--- src/rtl/mxu_pe.sv ---
// mxu_pe: systolic MXU processing element (weight delay line, signed MAC, load forwarding, activation return path).
// Define MXU_PE_SATURATE_EN for a saturating final add; the default build wraps modulo 2^24.
module mxu_pe #(
    parameter logic [7:0] Y_INDEX = 8'd0
) (
    input  logic        clk,
    input  logic        rst,
    input  logic        load_phase,
    input  logic [7:0]  load_weight_target_y,
    input  logic [7:0]  load_weight,
    input  logic [7:0]  activation,
    input  logic [23:0] partial_sum,
    output logic [23:0] result,
    output logic        phase_out,
    output logic [7:0]  load_weight_target_y_out,
    output logic [7:0]  weight_out,
    output logic [7:0]  activation_out_bw
);
    logic signed [7:0] m0, m1, m2, m3, s1, s2, s3, w1;
    logic [23:0] p1;
    logic signed [15:0] prod;
    logic [24:0] sum;
    logic [23:0] acc;
    logic load;
    assign load = load_phase && (load_weight_target_y == Y_INDEX);
    assign prod = s1 * w1;
    // One guard bit so the sign disagreement of sum[24] and sum[23] flags overflow
    assign sum = {{9{prod[15]}}, prod} + {p1[23], p1};
`ifdef MXU_PE_SATURATE_EN
    assign acc = (sum[24] ^ sum[23]) ? {sum[24], {23{~sum[24]}}} : sum[23:0];
`else
    assign acc = sum[23:0];
`endif
    always_ff @(posedge clk) begin
        if (rst) begin
            {m0, m1, m2, m3, s1, s2, s3, w1} <= '0;
            p1 <= '0;
            result <= '0;
            phase_out <= 1'b0;
            load_weight_target_y_out <= '0;
            weight_out <= '0;
            activation_out_bw <= '0;
        end else begin
            m0 <= load ? load_weight : m3;
            m1 <= m0;
            m2 <= m1;
            m3 <= m2;
            s1 <= activation;
            s2 <= s1;
            s3 <= s2;
            activation_out_bw <= s3;
            w1 <= m3;
            p1 <= partial_sum;
            result <= acc;
            phase_out <= load_phase;
            load_weight_target_y_out <= load_weight_target_y;
            weight_out <= load_weight;
        end
    end
endmodule

--- config.mk ---
export PLATFORM = ihp-sg13g2
export DESIGN_NAME = mxu_pe
export DESIGN_NICKNAME = d
export VERILOG_FILES = /design/src/rtl/mxu_pe.sv
export SDC_FILE = /design/constraint.sdc
export NUM_CORES = 1
export LEC_CHECK = 0
export ABC_AREA = 1
export BUFFER_PORTS_ARGS = -buffer_cell sg13g2_buf_2
export CORE_MARGIN = 20
export CORE_UTILIZATION = 50
export CTS_CLUSTER_SIZE = 5
export DETAILED_ROUTE_END_ITERATION = 7
export PLACE_DENSITY = 0.79
export RECOVER_POWER = 50
export SLEW_MARGIN = 10
export SYNTH_ARGS = -nofsm -noshare
export SYNTH_HDL_FRONTEND = slang
export SYNTH_SLANG_ARGS = --single-unit
--- constraint.sdc ---
create_clock -name clk -period 4.6 [get_ports clk]
set_input_delay 0.46 -clock clk [delete_from_list [all_inputs] [get_ports clk]]
set_output_delay 0.46 -clock clk [all_outputs]
set_load 0.05 [all_outputs]
After elaboration in Yosys (flattened, before gate mapping):

Cells that the tools add are included.

* word-level logic and storage cells: 19
* output and inout port bits: 49
* bits in registers: 137

* add/subtract/negate cells: 1
* reduce and logical (&&, ||, !) cells: 2
* multipliers: 1
* mux-type cells: 1

Operators by type and width (count)
* adder 16 x 24 -> 24 bit: 1
* multiplier 8 x 8 -> 16 bit: 1
* zero test 8 bit: 1
* 2-to-1 mux 8 bit: 1
* logical AND 1 bit: 1

Longest topological paths before layout:

Gate-level depths: netlist of run 1.

* depth in word-level cells: 3
* mapped depth: 42

Worst setup path after synthesis of run 1:

No wires, ideal clock.

* path type: register to register
* from: reg w1[7]
* to: reg result[23]
* data arrival time: 2.551 ns
* path buffers: 1
* stages on the path, launching flop included: 30
* setup slack: 1.930 ns
* clock period less this slack: 2.670 ns
* data required time: 4.481 ns
* path through: dfrbpq_1 -> inv_4 -> buf_8 -> nor2_2 -> xnor2_1 -> xnor2_1 -> xnor2_1 -> xor2_1 -> xor2_1 -> xor2_1 -> xor2_1 -> xnor2_1 -> xnor2_1 -> nand2b_2 -> nor2b_1 -> nand2_2 -> nand3_1 -> nand2_2 -> nand3_1 -> nand2_2 -> nand2_2 -> nand2_2 -> nand2_2 -> nand2_2 -> nand2_2 -> nand2_2 -> nand2_2 -> nand2_1 -> nand2b_2 -> nor2b_2

* cells in the longest elaborated chain, start to end: 2

Ends and longest elaborated chain
* start, declared: RTL line 19 `logic signed [7:0] m0, m1, m2, m3, s1, s2, s3, w1;`
* start signal, assigned: RTL line 52 `w1 <= m3;`
* multiplier 8 x 8 -> 16 bit: RTL line 26 `assign prod = s1 * w1;`
* adder 16 x 24 -> 24 bit: RTL line 28 `assign sum = {{9{prod[15]}}, prod} + {p1[23], p1};`
* end signal, assigned: RTL line 38 `result <= '0;`
* end signal, assigned: RTL line 54 `result <= acc;`
* end, declared: RTL line 13 `output logic [23:0] result,`

No other way between the ends.
A chain may end at the register's enable or synchronous reset.

Final worst setup path of run 1:

* from: reg w1[1]
* to: reg result[22]

The elaborated chain is that of the path after synthesis.

==> results.yml, run 1 <==
run_status:
  status: "complete, but fails checks"
  violations: "fanout limit"
yosys:
  ys.flop_type: "dfrbpq_1"
  synth_area_sq_um: 16000
  synth_area_leaders: "dfrbpq_1, xnor2_1, nor2b_1"
  synth_compound_area_share_pct: 8.51
  netlist_instances: 1095
  synth_seq_cells: 137
  synth_mux_area_share_pct: 0
  synth-xor-area-share_pct: 17.3
  yosysTopAreaCellShare_pct: 41.9
  ys_seq_area_share_pct: 41.9
  synth_largest_area_cell: "dfrbpq_1"
  synth_comb_area_leader: "simple AND/OR/NAND/NOR gates"
  synth-simple-area-share_pct: 24.6
  postSynthAreaPerCell_sq_um: 14.6
  synth_cell_types: 30
  ys_warn_count: 1
timing:
  slew_headroom_pct: 86.4
  rsz0062_at_grt: "no"
  final-hold-violation-count: 0
  finalMaxSlewViolations: 0
  setup_tns_ns: 0
  worst_slew_pin_slew_ns: 0.341
  drv_fanout: 1
  post-route-min-period_ns: 3.36
  setup_viol: 0
  finalWorstSetupSlack_ns: 1.24
  clock_skew_ns: 0.0131
  holdWs_ns: 0.240
  max_freq_mhz: 298
  fin_crit_sh_pct: 73.0
global_route:
  grt_pass1_wl_um: 41500
  grt_pass1_vias: 6877
  grt_max_degree: 17
  overflow: 0
  track_usage_pct: 7.27
  grt_antenna_before_repair: 0
critical_path:
  startpoint_type: "flop"
  crit_arrival_ns: 3.60
  regToRegSetupSlack_ns: 1.24
  reg2reg_from: "w1[1]$_SDFF_PP0_"
  ff2ff_path_depth: 25
  path_max_fanout: 8
  crit_path_end_kind: "flop"
  required_ns: 4.85
  rr_endpoint: "result[22]$_SDFF_PP0_"
  path_class: "flop to flop"
worst_hold_path:
  whs_endpoint: "s1[5]$_SDFF_PP0_"
  min_path_type: "input port to flop"
  hold_depth: 2
  min_from: "activation[5]"
power:
  vdd_drop_max_uv: 7050
  powerDensity_nw_per_um2: 171
  leakage_uw: 0.852
clock_network:
  htree_levels: 5
  clock_sinks: 137
  insertion_delay_ns: 0.37
  clk_pin_slew_ns: 0.03
  cts-buffers-inserted: 49
  cts_setup_buffers: 0
  cts_resized: 0
  clock-root-buffer: "buf_8"
  max-clock-path-buffers: 3
  cts_tree: "built"
  cts_hold_buf: 0
floorplanning:
  placementRows: 46
  die_area_sq_um: 48000
  die-height_um: 219
  die_w_um: 219
  start_util_pct: 51.6
  ios: 100
  well_tap_count: 0
  core_area_sq_um: 31000
placement:
  io_buffers: 99
  placed_cell_area_sq_um: 17600
  hpwl_um: 20300
  gp_routability_congestion: 0.553
  pre_cts_ws_ns: 1.30
  dp_cells: 1330
layout:
  postLayoutCellArea_sq_um: 19200
  fillerInstances: 1638
  syn2layout_area_growth_pct: 19.8
  finalNetCount: 1432
  stdcell_count: 1388
  reg_top3: "p1 (24), result (24)"
  final_cell_mix: "dfrbpq_1, tiehi, xnor2_1, nor2b_1, inv_1"
  n_antenna_cell: 0
  drive_above_1_share_pct: 15.3
detailed_routing:
  metal2Wirelength_um: 14400
  wire_per_inst_um: 18.4
  route.metal3.wl_um: 10300
  drc: 0
  vias_per_cell: 4.94
  drt_iter0_drc: 315
  routed_wl_um: 25600
  route.vias.total: 6854
  wl_metal4_um: 890
  ant_nets: 0
  dr.pass1.iters: 4
run:
  cap_viol_max_count: 0
-- synthesized netlist by cell type (3+ instances only) --
cell,count
nand2b_2,5
a21oi_1,72
xnor2_1,124
xor2_1,67
and2_1,17
a21o_1,13
a22oi_1,8
nand2_1,111
nand3_1,22
nor3_1,13
nor2_1,104
buf_8,14
dfrbpq_1,137
nand2b_1,14
inv_2,7
o21ai_1,49
nor2_2,4
buf_1,19
nor2b_2,3
nand2_2,44
inv_1,111
buf_4,5
nor2b_1,123
-- kinds of logic after synthesis --
logic type | after synthesis
XOR/XNOR | 191
flip-flops | 137
other | 1
AND/OR/NAND/NOR | 463
AO/OA/AOI/OAI | 143
buffers and inverters | 160
-- per-stage QoR --
stage	power (uW)	util, %
2_1_floorplan	1790	-
3_3_place_gp	1830	56.8
3_5_place_dp	1840	56.8
4_1_cts	3310	61.8
5_1_grt	3400	61.8
6_report	3290	61.8
-- final cells by class --
cell class	instances	area, sq um	area share [%]
repair buffers	139	1180	6.17
tie cells	137	994	5.18
inverters	120	677	3.53
clock inverters	9	49.0	0.255
clock buffers	49	1500	7.84
flip-flops and latches	137	6710	35.0
multi-input cells	797	8080	42.1
-- per-layer routing --
layer / share of wire, % / track usage, % / vias up
Metal1: - / - / 3911
Metal2: 56 / 18.7 / 2816
Metal3: 40 / 11.0 / 125
Metal4: 3.5 / 0.257 / 2
Metal5: 0.031 / 0 / -
-- worst max-delay path, stage by stage (launching register included) --
cell      delay (ns)
dfrbpq_1        0.20
buf_1           0.15
a21oi_1         0.09
nor2b_1         0.29
buf_1           0.23
buf_1           0.25
xnor2_1         0.17
xnor2_1         0.15
xnor2_1         0.16
xor2_1          0.17
xor2_1          0.16
xnor2_1         0.15
xnor2_1         0.16
xnor2_1         0.18
inv_1           0.08
nor2_1          0.06
nand3_1         0.11
nand2_2         0.06
nand2_2         0.05
nand2_2         0.05
nand2_2         0.05
nand2_2         0.05
nand2_2         0.06
nand2_2         0.04
nand2_2         0.04
nor2b_2         0.08
-- where the power goes --
part / internal (uW) / switching, uW
clock network: 1040 / 428
registers: 1650 / 11.6
logic: 62.4 / 100
-- worst max-delay path by stage --
stage / from / endpoint / cells after the start
4_1_cts: w1[1]$_SDFF_PP0_ / result[22]$_SDFF_PP0_ / 25
5_1_grt: w1[1]$_SDFF_PP0_ / result[22]$_SDFF_PP0_ / 25
6_report: w1[1]$_SDFF_PP0_ / result[22]$_SDFF_PP0_ / 25
3_5_place_dp: w1[0]$_SDFF_PP0_ / result[22]$_SDFF_PP0_ / 25
3_3_place_gp: w1[0]$_SDFF_PP0_ / result[22]$_SDFF_PP0_ / 25
2_1_floorplan: w1[7]$_SDFF_PP0_ / result[23]$_SDFF_PP0_ / 29
Note: power is estimated with default switching activity, not from simulation.
==> inputs of run 2 (changes only) <==
--- a/config.mk
+++ b/config.mk
@@ -5,13 +5,13 @@
 export SDC_FILE = /design/constraint.sdc
 export NUM_CORES = 1
 export LEC_CHECK = 0
-export ABC_AREA = 1
+export ABC_AREA = 0
 export BUFFER_PORTS_ARGS = -buffer_cell sg13g2_buf_2
 export CORE_MARGIN = 20
 export CORE_UTILIZATION = 50
 export CTS_CLUSTER_SIZE = 5
 export DETAILED_ROUTE_END_ITERATION = 7
-export PLACE_DENSITY = 0.79
+export PLACE_DENSITY = 0.8
 export RECOVER_POWER = 50
 export SLEW_MARGIN = 10
 export SYNTH_ARGS = -nofsm -noshare
==> constraint.sdc (replaced) <==
create_clock -name clk -period 2.8 [get_ports clk]
set_input_delay 0.28 -clock clk [delete_from_list [all_inputs] [get_ports clk]]
set_output_delay 0.28 -clock clk [all_outputs]
set_load 0.05 [all_outputs]
==> run 2 against run 1 <==
Net effect:
- critical path type unchanged
- non-clock buffer count grew 376
- hold slack lost 0.18 ns
- setup slack lost 1.4 ns
- critical path depth shrank 5
- the flow finishes with violations (fanout limit, setup timing)
- synthesized area grew 16%
- die area grew 13%
- highest routed layer unchanged
==> results.yml, run 2 <==
detailed_routing:
  wire_per_inst_um: 20.0
  vias_per_cell: 5.50
  top_layer: "Metal5"
  dr.pass1.iters: 5
  routed_wl_um: 38600
  ant_nets: 0
  metal2Wirelength_um: 20900
  drc: 0
  route.metal3.wl_um: 15400
  wl_metal4_um: 2260
  drt_iter0_drc: 556
  route.vias.total: 10590
critical_path:
  crit_path_end_kind: "flop"
  path_max_fanout: 6
  path_class: "flop to flop"
  startpoint_type: "flop"
  ff2ff_path_depth: 20
  crit_arrival_ns: 3.24
  required_ns: 3.04
floorplanning:
  placementRows: 50
  die_w_um: 233
  die_area_sq_um: 54200
  core_area_sq_um: 36400
  start_util_pct: 51.1
  well_tap_count: 0
  die-height_um: 233
  ios: 100
layout:
  drive_above_1_share_pct: 12.8
  n_antenna_cell: 0
  final_util_pct: 67.4
  syn2layout_area_growth_pct: 32.1
  final_common_cell: "buf_1"
  postLayoutCellArea_sq_um: 24500
  final_cell_mix: "buf_1, xnor2_1, tiehi, buf_2, nand2_1"
  finalNetCount: 1970
  reg_top3: "p1 (24), result (24)"
power:
  internal_power_uw: 4590
  powerDensity_nw_per_um2: 228
  power.share.sequential_pct: 49.0
  clkPwrFrac_pct: 43.6
  comb_power_share_pct: 7.4
  vdd_drop_max_uv: 2870
  switching_power_uw: 1010
  leakage_uw: 0.906
  swShare_pct: 18.0
timing:
  setup_tns_ns: -1.62
  holdWs_ns: 0.0594
  drv_fanout: 1
  worst_slew_pin_slew_ns: 0.251
  post-route-min-period_ns: 3.00
  slew_headroom_pct: 90.0
  setup_viol: 13
  final-hold-violation-count: 0
  finalMaxSlewViolations: 0
  max_freq_mhz: 333
  fin_crit_sh_pct: 107
  clock_skew_ns: 0.0194
  rsz0062_at_grt: "yes"
  finalWorstSetupSlack_ns: -0.200
yosys:
  synth_area_sq_um: 18600
  yosysMostFrequentCell: "nand2_1"
  synth_seq_cells: 137
  ys_seq_area_share_pct: 36.1
  ys.flop_type: "dfrbpq_1"
  ys_top_cells_by_count: "nand2_1, xnor2_1, dfrbpq_1, nor2b_1, o21ai_1"
  postSynthAreaPerCell_sq_um: 14.0
  synth_area_leaders: "dfrbpq_1, xnor2_1, nor2b_1"
  netlist_instances: 1322
  synth_largest_area_cell: "dfrbpq_1"
  yosysTopAreaCellShare_pct: 36.1
  synth_cell_types: 35
  ys_warn_count: 1
placement:
  hpwl_um: 28000
  io_buffers: 99
  placed_cell_area_sq_um: 22200
  gp_routability_congestion: 0.531
clock_network:
  cts_tree: "built"
  clock-root-buffer: "buf_8"
  htree_levels: 5
  clock_sinks: 137
  clk_pin_slew_ns: 0.03
  insertion_delay_ns: 0.38
  max-clock-path-buffers: 3
  cts-buffers-inserted: 49
run_status:
  status: "complete, but fails checks"
  violations: "fanout limit, setup timing"
run:
  cap_viol_max_count: 0
global_route:
  grt_antenna_before_repair: 0
  grt_pass1_vias: 10191
  grt_pass1_wl_um: 61000
  overflow: 0
  track_usage_pct: 9.19
  grt_max_degree: 17
worst_hold_path:
  hold_depth: 2
  min_path_type: "input port to flop"
## run 2: per-stage QoR
| step | total power, uW | worst slack (ns) | std cells |
|---|---|---|---|
| 6_report | 5600 | -0.200 | 1926 |
| 5_1_grt | 5770 | -0.487 | 1926 |
| 3_5_place_dp | 3160 | -0.133 | 1798 |
| 4_1_cts | 5610 | -0.0259 | 1911 |
| 3_3_place_gp | 3140 | -0.0343 | 1798 |
| 2_1_floorplan | 3030 | 0.0109 | 1458 |
## run 2: per-layer routing
layer / vias to the layer above / GRT usage [%]
Metal5: - / 0
Metal2: 4589 / 24.3
Metal3: 422 / 13.4
Metal1: 5573 / -
Metal4: 6 / 0.274
## run 2: cell type report
| class | instances | area (sq um) |
|---|---|---|
| Fill cell | 1756 | 11800 |
| Multi-Input combinational cell | 1060 | 10900 |
| Sequential cell | 137 | 6730 |
| Timing Repair Buffer | 515 | 4210 |
| Clock buffer | 49 | 1500 |
| Tie cell | 137 | 994 |
| Inverter | 19 | 103 |
| Clock inverter | 9 | 49.0 |
## run 2: cells by family after synthesis
kind of cell | after synthesis | share of synthesized area (%)
XOR/XNOR | 198 | 15.5
other | 1 | 0.0391
buffers and inverters | 124 | 5.60
flip-flops | 137 | 36.1
AND/OR/NAND/NOR | 571 | 26.7
multiplexers | 14 | 1.37
AO/OA/AOI/OAI | 277 | 14.7
## run 2: power groups by stage
| stage | Sequential, uW | Clock, uW | Combinational [uW] |
|---|---|---|---|
| floorplan | 2800 | 0 | 231 |
| global placement | 2760 | 0 | 383 |
| detailed placement | 2760 | 0 | 393 |
| CTS | 2740 | 2470 | 400 |
| global route | 2750 | 2560 | 456 |
| finish | 2750 | 2440 | 416 |
## run 2: timing repair
| item | CTS | global route |
|---|---|---|
| hold endpoints to repair | 0 | 4 |
| setup buffers | 55 | 13 |
| pin swaps | 45 | 34 |
| resized for setup | 36 | 23 |
| hold buffers | 0 | 4 |
| endpoints found under the setup margin | 11 | 14 |
## run 2: worst paths after layout
path                    start                              end  slack (ns)
min reg2reg  s3[3]$_SDFF_PP0_  activation_out_bw[3]$_SDFF_PP0_        0.25
min            partial_sum[1]                 p1[1]$_SDFF_PP0_        0.06
max reg2reg  s1[3]$_SDFF_PP0_            result[23]$_SDFF_PP0_       -0.20
max          s1[3]$_SDFF_PP0_            result[23]$_SDFF_PP0_       -0.20
## run 2: critical path, cell delays in order (launching register included)
cell	delay, ns
dfrbpq_2	0.20
buf_8	0.09
nand4_1	0.20
o21ai_1	0.12
buf_1	0.11
xnor2_1	0.11
xnor2_1	0.14
o21ai_1	0.16
and4_1	0.13
nor4_2	0.18
xnor2_1	0.14
buf_2	0.10
a22oi_1	0.10
a21oi_1	0.06
or4_1	0.26
a221oi_1	0.25
o21ai_1	0.14
buf_8	0.11
a21o_1	0.13
a21oi_2	0.06
nand2b_1	0.07
==> inputs of run 3 (changes only) <==
--- a/config.mk
+++ b/config.mk
@@ -11,7 +11,7 @@
 export CORE_UTILIZATION = 50
 export CTS_CLUSTER_SIZE = 5
 export DETAILED_ROUTE_END_ITERATION = 7
-export PLACE_DENSITY = 0.8
+export PLACE_DENSITY = 0.78
 export RECOVER_POWER = 50
 export SLEW_MARGIN = 10
 export SYNTH_ARGS = -nofsm -noshare
==> constraint.sdc (replaced) <==
create_clock -name clk -period 2.85 [get_ports clk]
set_input_delay 0.285 -clock clk [delete_from_list [all_inputs] [get_ports clk]]
set_output_delay 0.285 -clock clk [all_outputs]
set_load 0.05 [all_outputs]
==> run 3 against run 2 <==
Net effect:
- the flow still finishes with violations (fanout limit, setup timing)
- first-iteration DRC count is 18% higher
- count of clock-buffer cells in the layout is the same
- routed wire length shrank 7.3%
- largest power group unchanged
- clock skew shrank 0.00070 ns
- combinational power fell by 7.2%
- largest cell class unchanged
- global-route usage shrank 0.41 points
- design area down 3.1%
- highest routed layer is now Metal4
- core utilization fell by 2.1 points
- maximum frequency rose by 1.1%
- die area unchanged
- via count decreased by 5.7%
- sequential power shrank 2%
==> results.yml, run 3 (synthesis results as in run 2) <==
run_status:
  status: "complete, but fails checks"
  violations: "fanout limit, setup timing"
global_route:
  track_usage_pct: 8.78
  grt_antenna_before_repair: 0
  grt_pass1_vias: 9834
  grt_max_degree: 17
  grt_pass1_wl_um: 58200
  overflow: 0
layout:
  drive_above_1_share_pct: 12.4
  final_cell_mix: "buf_1, nand2_1, xnor2_1, tiehi, buf_2"
  fillerInstances: 1838
  syn2layout_area_growth_pct: 28.0
  n_antenna_cell: 0
  reg_top3: "p1 (24), result (24)"
  finalNetCount: 1885
  final_util_pct: 65.4
  final_common_cell: "buf_1"
critical_path:
  startpoint_type: "flop"
  rr_endpoint: "result[23]$_SDFF_PP0_"
  crit_arrival_ns: 3.21
  path_class: "flop to flop"
  path_max_fanout: 8
  crit_path_end_kind: "flop"
  required_ns: 3.10
  reg2reg_from: "w1[0]$_SDFF_PP0_"
  ff2ff_path_depth: 19
  regToRegSetupSlack_ns: -0.12
  crit_start: "w1[0]$_SDFF_PP0_"
worst_hold_path:
  min_from: "partial_sum[1]"
  whs_endpoint: "p1[1]$_SDFF_PP0_"
  min_path_type: "input port to flop"
  hold_depth: 2
power:
  powerDensity_nw_per_um2: 230
  leakage_uw: 0.942
  vdd_drop_max_uv: 26000
timing:
  final-hold-violation-count: 0
  clock_skew_ns: 0.0187
  drv_fanout: 1
  finalWorstSetupSlack_ns: -0.117
  rsz0062_at_grt: "yes"
  finalMaxSlewViolations: 0
  post-route-min-period_ns: 2.97
  holdWs_ns: 0.0623
  worst_slew_pin_slew_ns: 0.277
  max_freq_mhz: 337
  slew_headroom_pct: 89.0
  fin_crit_sh_pct: 104
  setup_viol: 11
placement:
  gp_routability_congestion: 0.533
  io_buffers: 99
  hpwl_um: 27000
detailed_routing:
  dr.pass1.iters: 5
  wire_per_inst_um: 19.4
  drt_iter0_drc: 658
  route.vias.total: 9983
  ant_nets: 0
  vias_per_cell: 5.42
  drc: 0
  routed_wl_um: 35800
clock_network:
  clock_sinks: 137
  clk_pin_slew_ns: 0.03
  cts_hold_buf: 0
  max-clock-path-buffers: 3
  clock-root-buffer: "buf_8"
  insertion_delay_ns: 0.37
  htree_levels: 5
  cts-buffers-inserted: 49
  cts_tree: "built"
floorplanning:
  ios: 100
  die_w_um: 233
  core_area_sq_um: 36400
  placementRows: 50
  start_util_pct: 51.1
  die_area_sq_um: 54200
  die-height_um: 233
  well_tap_count: 0
run:
  cap_viol_max_count: 0
[run 3: report_power, final]
part	switching (uW)	internal, uW
Combinational	231	154
Sequential	26.7	2670
Clock	718	1670
[run 3: worst max-delay path, stage by stage (launching register included)]
cell and delay, ns:
dfrbpq_2 0.21, buf_4 0.12, a21oi_1 0.07, o21ai_1 0.18, xnor2_1 0.14, xnor2_1 0.12
xnor2_1 0.19, mux2_1 0.20, a22oi_1 0.13, buf_1 0.12, buf_1 0.08, a21o_1 0.14
a221oi_1 0.11, or4_1 0.29, a221oi_1 0.25, o21ai_1 0.11, buf_4 0.11, a21o_1 0.14
a21oi_2 0.06, nand2b_1 0.07
[run 3: through the flow]
| stage | total power, uW | instances | cell area (sq um) | setup TNS, ns | setup WS [ns] |
|---|---|---|---|---|---|
| after global placement | 3080 | 1715 | 21600 | -0.00581 | -0.00581 |
| after global routing | 5640 | 1841 | 23800 | -4.15 | -0.378 |
| final | 5470 | 1841 | 23800 | -0.759 | -0.117 |
| after detailed placement | 3090 | 1715 | 21600 | -0.689 | -0.133 |
| after floorplan | 2980 | 1458 | 19600 | 0 | 0.0609 |
| after CTS | 5500 | 1819 | 23600 | -0.00312 | -0.00312 |
[run 3: how the worst max path moves through the flow]
stage | end | slack [ns] | cells after the start
floorplan | result[23]$_SDFF_PP0_ | 0.06 | 21
global placement | result[23]$_SDFF_PP0_ | -0.006 | 18
detailed placement | result[16]$_SDFF_PP0_ | -0.13 | 18
CTS | result[21]$_SDFF_PP0_ | -0.003 | 20
global route | result[23]$_SDFF_PP0_ | -0.38 | 19
finish | result[23]$_SDFF_PP0_ | -0.12 | 19
[run 3: area by class of cell]
type                            instances  area [sq um]  share of cell area [%]
Clock buffer                           49          1500                    6.32
Sequential cell                       137          6730                    28.3
Multi-Input combinational cell       1060         10900                    45.8
Inverter                               19           103                   0.435
Clock inverter                          9          49.0                   0.206
Tie cell                              137           994                    4.18
Timing Repair Buffer                  430          3520                    14.8
[run 3: layer usage]
| layer | routed length (um) | up-vias | GRT usage, % |
|---|---|---|---|
| Metal2 | 19600 | 4308 | 22.8 |
| Metal1 | - | 5413 | - |
| Metal4 | 1390 | 0 | 0.0805 |
| Metal3 | 14800 | 262 | 13.3 |
| Metal5 | 0 | - | 0 |
[run 3: repair_timing]
| action | in CTS | in global routing |
|---|---|---|
| setup buffers | 48 | 26 |
| pin swaps | 41 | 43 |
| gates resized for setup | 28 | 12 |
| setup endpoints to repair | 11 | 15 |
